**config.mk**
```make
export PLATFORM = asap7
export DESIGN_NAME = armleocpu_div_sequencer_flat
export DESIGN_NICKNAME = d
export VERILOG_FILES = /design/src/rtl/armleocpu_div_sequencer_if.sv /design/src/rtl/armleocpu_div_sequencer.sv /design/src/flat_wrapper.sv
export SDC_FILE = /design/constraint.sdc
export NUM_CORES = 1
export LEC_CHECK = 0
export BUFFER_PORTS_ARGS = -buffer_cell BUFx4_ASAP7_75t_R
export CORE_MARGIN = 1
export CORE_UTILIZATION = 55
export CORNER = BC
export DETAILED_ROUTE_END_ITERATION = 16
export PLACE_DENSITY = 0.82
export SETUP_SLACK_MARGIN = 30.0
export SLEW_MARGIN = 30
export SYNTH_ARGS = -nofsm -noshare
export SYNTH_HDL_FRONTEND = slang
export SYNTH_SLANG_ARGS = --single-unit
```
**constraint.sdc**
```tcl
# times in ps, capacitances in fF
create_clock -name clk -period 490 [get_ports clk]
set_clock_uncertainty 5 [all_clocks]
set_input_delay 24.5 -clock clk [delete_from_list [all_inputs] [get_ports clk]]
set_output_delay 24.5 -clock clk [all_outputs]
set_load 5 [all_outputs]
```
**src/rtl/armleocpu_div_sequencer_if.sv**
```systemverilog
// Request/response and divider-side signals of the divide sequencer.
// slave: sequencer side; master: execute stage plus divider.
interface armleocpu_div_sequencer_if;
  logic        req_valid;
  logic        req_ready;
  logic [1:0]  req_op;
  logic [31:0] req_a;
  logic [31:0] req_b;
  logic        req_kill;
  logic        resp_valid;
  logic [31:0] resp_result;
  logic        div_fetch;
  logic [31:0] div_dividend;
  logic [31:0] div_divisor;
  logic        div_ready;
  logic        div_division_by_zero;
  logic [31:0] div_quotient;
  logic [31:0] div_remainder;

  modport slave (
    input  req_valid, req_op, req_a, req_b, req_kill,
    input  div_ready, div_division_by_zero,
    input  div_quotient, div_remainder,
    output req_ready, resp_valid, resp_result,
    output div_fetch, div_dividend, div_divisor
  );

  modport master (
    output req_valid, req_op, req_a, req_b, req_kill,
    output div_ready, div_division_by_zero,
    output div_quotient, div_remainder,
    input  req_ready, resp_valid, resp_result,
    input  div_fetch, div_dividend, div_divisor
  );
endinterface

```
**src/rtl/armleocpu_div_sequencer.sv**
```systemverilog
// DIV/DIVU/REM/REMU front-end for the iterative unsigned divider:
// sign handling, RISC-V special cases, kill/drain of in-flight ops.
module armleocpu_div_sequencer (
  input logic                        clk,
  input logic                        rst,
  armleocpu_div_sequencer_if.slave   bus
);

  typedef enum logic [1:0] {
    S_IDLE,
    S_WAIT,
    S_DRAIN
  } state_t;

  state_t      state_q, state_d;
  logic        rem_q, rem_d;
  logic        sign_a_q, sign_a_d;
  logic        sign_b_q, sign_b_d;
  logic        fetch_q, fetch_d;
  logic        valid_q, valid_d;
  logic [31:0] result_q, result_d;
  logic [31:0] dividend_q, dividend_d;
  logic [31:0] divisor_q, divisor_d;

  logic        signed_op;
  logic        sa_in;
  logic        sb_in;
  logic        b_zero;
  logic        ovf;
  logic [31:0] mag_a;
  logic [31:0] mag_b;
  logic [31:0] sel;
  logic        neg;
  logic [31:0] val;
  logic [31:0] dz_res;

  assign signed_op = ~bus.req_op[0];
  assign sa_in     = signed_op & bus.req_a[31];
  assign sb_in     = signed_op & bus.req_b[31];
  assign b_zero    = (bus.req_b == 32'h0);
  assign ovf       = signed_op
                   & (bus.req_a == 32'h8000_0000)
                   & (bus.req_b == 32'hFFFF_FFFF);
  assign mag_a     = sa_in ? -bus.req_a : bus.req_a;
  assign mag_b     = sb_in ? -bus.req_b : bus.req_b;

  // Remainder takes the dividend's sign, quotient the xor of both.
  assign sel    = rem_q ? bus.div_remainder : bus.div_quotient;
  assign neg    = rem_q ? sign_a_q : (sign_a_q ^ sign_b_q);
  assign val    = neg ? -sel : sel;
  assign dz_res = rem_q
                ? (sign_a_q ? -dividend_q : dividend_q)
                : 32'hFFFF_FFFF;

  assign bus.req_ready    = (state_q == S_IDLE) & ~rst;
  assign bus.resp_valid   = valid_q;
  assign bus.resp_result  = result_q;
  assign bus.div_fetch    = fetch_q;
  assign bus.div_dividend = dividend_q;
  assign bus.div_divisor  = divisor_q;

  always_comb begin
    state_d    = state_q;
    rem_d      = rem_q;
    sign_a_d   = sign_a_q;
    sign_b_d   = sign_b_q;
    fetch_d    = 1'b0;
    valid_d    = 1'b0;
    result_d   = result_q;
    dividend_d = dividend_q;
    divisor_d  = divisor_q;
    unique case (state_q)
      S_IDLE: begin
        if (bus.req_valid && !bus.req_kill) begin
          rem_d    = bus.req_op[1];
          sign_a_d = sa_in;
          sign_b_d = sb_in;
          if (b_zero) begin
            valid_d  = 1'b1;
            result_d = bus.req_op[1] ? bus.req_a : 32'hFFFF_FFFF;
          end else if (ovf) begin
            valid_d  = 1'b1;
            result_d = bus.req_op[1] ? 32'h0 : 32'h8000_0000;
          end else begin
            dividend_d = mag_a;
            divisor_d  = mag_b;
            fetch_d    = 1'b1;
            state_d    = S_WAIT;
          end
        end
      end
      S_WAIT: begin
        // A kill coinciding with completion needs no drain.
        if (bus.req_kill) begin
          state_d = bus.div_ready ? S_IDLE : S_DRAIN;
        end else if (bus.div_ready) begin
          valid_d  = 1'b1;
          result_d = bus.div_division_by_zero ? dz_res : val;
          state_d  = S_IDLE;
        end
      end
      S_DRAIN: begin
        if (bus.div_ready) state_d = S_IDLE;
      end
      default: state_d = S_IDLE;
    endcase
  end

  always_ff @(posedge clk) begin
    if (rst) begin
      state_q    <= S_IDLE;
      rem_q      <= 1'b0;
      sign_a_q   <= 1'b0;
      sign_b_q   <= 1'b0;
      fetch_q    <= 1'b0;
      valid_q    <= 1'b0;
      result_q   <= 32'h0;
      dividend_q <= 32'h0;
      divisor_q  <= 32'h0;
    end else begin
      state_q    <= state_d;
      rem_q      <= rem_d;
      sign_a_q   <= sign_a_d;
      sign_b_q   <= sign_b_d;
      fetch_q    <= fetch_d;
      valid_q    <= valid_d;
      result_q   <= result_d;
      dividend_q <= dividend_d;
      divisor_q  <= divisor_d;
    end
  end

endmodule

```
**src/flat_wrapper.sv**
```systemverilog
// flat-port wrapper written by rule: the top's interface ports become plain ports
module armleocpu_div_sequencer_flat 
  (clk, rst, bus_req_valid, bus_req_op, bus_req_a, bus_req_b, bus_req_kill, bus_div_ready, bus_div_division_by_zero, bus_div_quotient, bus_div_remainder, bus_req_ready, bus_resp_valid, bus_resp_result, bus_div_fetch, bus_div_dividend, bus_div_divisor);
  armleocpu_div_sequencer_if bus_i ();
  input logic clk;
  input logic rst;
  input wire logic [$bits(bus_i.req_valid)-1:0] bus_req_valid;
  input wire logic [$bits(bus_i.req_op)-1:0] bus_req_op;
  input wire logic [$bits(bus_i.req_a)-1:0] bus_req_a;
  input wire logic [$bits(bus_i.req_b)-1:0] bus_req_b;
  input wire logic [$bits(bus_i.req_kill)-1:0] bus_req_kill;
  input wire logic [$bits(bus_i.div_ready)-1:0] bus_div_ready;
  input wire logic [$bits(bus_i.div_division_by_zero)-1:0] bus_div_division_by_zero;
  input wire logic [$bits(bus_i.div_quotient)-1:0] bus_div_quotient;
  input wire logic [$bits(bus_i.div_remainder)-1:0] bus_div_remainder;
  output wire logic [$bits(bus_i.req_ready)-1:0] bus_req_ready;
  output wire logic [$bits(bus_i.resp_valid)-1:0] bus_resp_valid;
  output wire logic [$bits(bus_i.resp_result)-1:0] bus_resp_result;
  output wire logic [$bits(bus_i.div_fetch)-1:0] bus_div_fetch;
  output wire logic [$bits(bus_i.div_dividend)-1:0] bus_div_dividend;
  output wire logic [$bits(bus_i.div_divisor)-1:0] bus_div_divisor;
  assign bus_i.req_valid = bus_req_valid;
  assign bus_i.req_op = bus_req_op;
  assign bus_i.req_a = bus_req_a;
  assign bus_i.req_b = bus_req_b;
  assign bus_i.req_kill = bus_req_kill;
  assign bus_i.div_ready = bus_div_ready;
  assign bus_i.div_division_by_zero = bus_div_division_by_zero;
  assign bus_i.div_quotient = bus_div_quotient;
  assign bus_i.div_remainder = bus_div_remainder;
  assign bus_req_ready = bus_i.req_ready;
  assign bus_resp_valid = bus_i.resp_valid;
  assign bus_resp_result = bus_i.resp_result;
  assign bus_div_fetch = bus_i.div_fetch;
  assign bus_div_dividend = bus_i.div_dividend;
  assign bus_div_divisor = bus_i.div_divisor;
  armleocpu_div_sequencer u_core (.clk(clk), .rst(rst), .bus(bus_i));
endmodule
```
# After elaboration in Yosys (flattened, before gate mapping)
# Index checks and enable logic that the tools add are counted.
word_totals:
  reg_bits: 103
  inputBits: 136
  out_inout_bits: 99
  elab_cells: 75
op_classes:
  n_addsub: 4
  n_eq_ne: 10
  mux: 30
  bitwise_logic: 12
  reduce_logical: 10
op_table:
  columns: ["operator", "count"]
  rows:
  - ["32-bit two-way mux", 14]
  - ["32-bit negation", 4]
  - ["32-bit equality test, second input constant", 2]
  - ["32-bit case mux with 2 select lines", 1]
  - ["32-bit zero test", 1]
  - ["2-bit two-way mux", 6]
  - ["2-bit inequality test, second input constant", 5]
  - ["1-bit two-way mux", 7]
  - ["1-bit NOT", 6]
  - ["2-bit case mux with 3 select lines", 1]
  - ["1-bit AND", 5]
  - ["5-bit AND reduction", 1]
  - ["4-bit AND reduction", 1]
  - ["4-bit OR reduction", 1]
  - ["3-bit by 1-bit inequality test with 1-bit output, second input constant", 1]
  - ["3-bit AND reduction", 1]
  - ["2-bit by 1-bit equality test with 1-bit output, second input constant", 1]
  - ["2-bit equality test, second input constant", 1]
  - ["2-bit zero test", 1]
  - ["1-bit case mux with 2 select lines", 1]
  - ["2-bit AND reduction", 1]
  - ["2-bit nonzero test", 1]
  - ["1-bit logical AND", 1]
  - ["1-bit zero test", 1]
  - ["1-bit bitwise XOR", 1]

# Logic depth before layout (Yosys ltp)
logic_depth:
  depth_word: 7
  depth_mapped: 11
  ltp_nobuf: 8

# Least setup slack after synthesis
# No wires, ideal clock.
synth_timing:
  path_kind: "register -> register"
  from: "register u_core.rem_q"
  to: "register u_core.result_q[28] (netlist: u_core.bus.resp_result[28])"
  arrival_ps: 256.7
  setup_slack_ps: 218.2
  path_stages_with_launch: 11
  n_path_buf: 2
  synth_period_minus_slack_ps: 271.8
  cell_sequence: "DFFHQNx1 BUFx4f BUFx4f AND2x2 AO21x1 OR5x1 OA31x2 AOI211x1 XNOR2x2 OR3x1 AO33x2"
synth_between:
  elab_chain_len: 7
  word_cells_on_any_way: 9
  cone_classes: "add/sub (1); mux (8)"
synth_lines:
  columns: ["element", "line", "text"]
  rows:
  - ["from (decl)", "armleocpu_div_sequencer.sv:16", "logic rem_q, rem_d;"]
  - ["from (signal assigned)", "armleocpu_div_sequencer.sv:122", "rem_q <= rem_d;"]
  - ["32-bit two-way mux", "armleocpu_div_sequencer.sv:48", "assign sel = rem_q ? bus.div_remainder : bus.div_quotient;"]
  - ["32-bit negation", "armleocpu_div_sequencer.sv:50", "assign val = neg ? -sel : sel;"]
  - ["32-bit two-way mux", "armleocpu_div_sequencer.sv:50", null]
  - ["32-bit two-way mux (*)", "armleocpu_div_sequencer.sv:98", "result_d = bus.div_division_by_zero ? dz_res : val;"]
  - ["32-bit two-way mux (*)", "armleocpu_div_sequencer.sv:96", "end else if (bus.div_ready) begin"]
  - ["32-bit two-way mux (*)", "armleocpu_div_sequencer.sv:94", "if (bus.req_kill) begin"]
  - ["32-bit case mux with 2 select lines (*)", "armleocpu_div_sequencer.sv:72", "unique case (state_q)"]
  - ["to (signal assigned)", "armleocpu_div_sequencer.sv:127", "result_q <= result_d;"]
  - ["to (decl)", "armleocpu_div_sequencer.sv:21", "logic [31:0] result_q, result_d;"]
# Every way passes the cells marked *; elsewhere a longest branch is shown, timed or not. The select of a mux whose other input is x is not followed.
# A chain may end at the register's enable or synchronous reset.

# Final worst setup path
layout_timing:
  from: "register u_core.rem_q"
  to: "register u_core.result_q[30] (netlist: u_core.bus.resp_result[30])"
# Same word-level chain as after synthesis.

==> flow_summary.yaml <==
sta:
  tns_ps: 0
  setup_viol: 0
  finalCriticalPeriod_ps: 365.9
  holdWs_ps: 1.437
  slew_violations: 0
  fin_crit_sh_pct: 74.68
  setup_slack_ps: 124.1
  timing_hold_violations_final: 0
  max_freq_mhz: 2733
  tightest_slew_ps: 214.6
  rsz0062_at_grt: "false"
  max_slew_margin_pct: 32.92
finish:
  final_cell_mix: "243 x BUFx4, 118 x INVx1, 110 x OA21x2"
  diodes: 0
  final_area_um2: 154.9
  area_growth_pct: 18.63
  drive_gt1_share_pct: 51.46
  multi_input_area_um2: 89.40
  nets: 1429
  mostFrequentLayoutCell: "BUFx4"
  n_fill_cell: 1284
  regArea_um2: 30.03
cts:
  cts-root-buf: "BUFx4"
  clock-sinks: 103
  cts_buffer_depth: 2
  path_clk_slew_ps: 23
  cts_tree: "built"
  post-cts-setup-buffers: 0
  h-tree-depth: 3
  ctsResizeCount: 0
  cts_buffers: 9
  clock_latency_ps: 52
route:
  vias: 11210
  drt_first_pass_iters: 4
  wl_per_cell_um: 2.413
  drtIter0Drc: 351
  vias_per_cell: 7.947
  drt_wl_total_um: 3402
  drc: 0
  ant_nets: 0
placed_design:
  port_buffers: 234
  hpwlAfterDp_um: 2687
  gp_congestion: 0.5957
  place_ws_ps: 128.8
  placed_area_um2: 152.4
die:
  io_pins: 235
  core_um2: 231.9
  fp.dieW_um: 17.41
  dieArea_um2: 303.1
  rows: 56
  die_h_um: 17.41
  start_util_pct: 56.33
setup_path:
  startpoint: "u_core.rem_q"
  crit_chain: "BUFx3 -> INVx1 -> BUFx3 -> AO21x1 -> OR4x1 -> OR5x1 -> OA21x2 -> XNOR2x1 -> AO221x1 -> AOI221x1"
  cp-end-kind: "register"
  path_max_fanout: 47
  cpPeakStageDelay_ps: 39
  rrSetupSlack_ps: 124
  crit_top_cell: "BUFx3"
  r2r-end: "u_core.bus.resp_result[30]"
  arrival_ps: 400
  start_kind: "register"
  crit_end: "u_core.bus.resp_result[30]"
  crit_type: "reg2reg"
  critPathRequiredTime_ps: 524
  cp_slowest_cell: "BUFx3"
  reg2regPathDepth: 10
  r2r-start: "u_core.rem_q"
power:
  irDropWorstVdd_mv: 2.221
  power_density_nw_per_um2: 6265
  p_total_uw: 970.8
  p_leak_nw: 110.0
grt:
  grt.total_usage_pct: 13.23
  grt_overflow: 0
  grt_first_pass_wirelength_um: 5181
  grt_max_degree: 48
  grt_pass1_vias: 10130
status:
  outcome: "finished clean"
yosys:
  syn-cell-area_um2: 130.6
  synth_cell_type_count: 35
  ys_ff_latch: 103
  syn-num-nets: 1246
  ys_seq_area_share_pct: 23.00
  avgSynthCellArea_um2: 0.1177
  synth_warnings: 1
  synthesis.instances: 1110
run:
  maxCapViolations: 0
min_path:
  hold_class: "in2reg"
kinds of logic (layout without fill, tap and decap cells):
kind of cell | after synthesis | in the layout | share of synthesized area [%]
AND/OR/NAND/NOR | 373 | 373 | 26.48
XOR/XNOR | 107 | 107 | 13.17
flip-flops | 103 | 103 | 23.00
AO/OA/AOI/OAI | 332 | 332 | 28.79
buffers and inverters | 195 | 383 | 8.562
cells in the mapped netlist (all sizes together):
master,n,area (um2)
AND2,63,5.511
AND3,43,3.762
AND4,18,1.837
AND5,10,1.166
AO21,62,5.424
AO221,10,1.458
AO31,1,0.2333
AO32,3,0.3499
AO33,1,0.1458
AOI21,17,1.983
AOI211,13,2.274
AOI221,6,1.225
BUF,77,6.022
DFFHQN,103,30.03
INV,118,5.161
NAND2,69,6.094
NAND3,2,0.5832
NOR2,13,1.137
NOR3,1,0.2916
OA21,110,11.23
OA211,76,8.865
OA22,1,0.1458
OA31,5,1.094
OA33,1,0.1458
OAI21,26,3.033
OR2,36,3.149
OR3,79,6.911
OR4,28,2.858
OR5,11,1.283
XNOR2,85,13.68
XOR2,22,3.528
worst min path at each step:
stage          cells after the start                          end  slack [ps]                      start
2_1_floorplan                      2  u_core.bus.div_dividend[26]          23              bus_req_a[26]
3_3_place_gp                       1    u_core.bus.resp_result[9]          35  u_core.bus.resp_result[9]
3_5_place_dp                       1    u_core.bus.resp_result[8]          35  u_core.bus.resp_result[8]
4_1_cts                            4  u_core.bus.div_dividend[26]         0.7              bus_req_a[26]
5_1_grt                            4  u_core.bus.div_dividend[26]         0.2              bus_req_a[26]
6_report                           4  u_core.bus.div_dividend[26]           1              bus_req_a[26]
per-stage QoR:
step	cells	utilization (%)
final	1410	66.82
after global routing	1410	66.82
after CTS	1410	66.82
after detailed placement	1386	65.71
after global placement	1386	65.71
after floorplan	1110	-
state kept, by name, indices dropped and copies added, names as in the netlist:
name and flops:
u_core.sign_a_q 1, u_core.rem_q 1, u_core.bus.resp_result 32, u_core.bus.div_divisor 32
u_core.sign_b_q 1, u_core.bus.resp_valid 1, u_core.state_q 2, u_core.bus.div_dividend 32
u_core.bus.div_fetch 1
power breakdown:
part           internal [mW]  leakage (nW)  switching (mW)
Combinational          0.220          91.6           0.187
Sequential             0.338          16.8          0.0162
Clock                 0.0922          1.63           0.117
routing by layer:
| layer | up-vias | GRT usage (%) | routed length (um) |
|---|---|---|---|
| M7 | - | 0 | 0 |
| M6 | 0 | 0 | 0 |
| M5 | 0 | 4.212 | 163 |
| M4 | 162 | 4.511 | 476 |
| M3 | 834 | 24.82 | 1554 |
| M2 | 5959 | 31.27 | 1207 |
| M1 | 4250 | - | - |
what timing repair did:
action / in CTS / in global routing
endpoints found under the hold margin: 19 / 0
endpoints found under the setup margin: 0 / 0
hold buffers: 8 / 0
area by class of cell:
type | count | share of cell area [%]
multi-input cells | 812 | 57.70
flip-flops and latches | 103 | 19.38
repair buffers | 249 | 16.19
inverters | 118 | 3.331
well taps | 112 | 2.108
clock buffers | 14 | 1.148
clock inverters | 2 | 0.1411
worst max-delay path: cells and delay by family, from the launching register on:
family | cells | cell delay (ps)
flops | 1 | 39
buf+inv | 3 | 107
simple gates | 2 | 71
xor+xnor | 1 | 16
compound gates | 4 | 93
(Power assumes the default switching activity.)
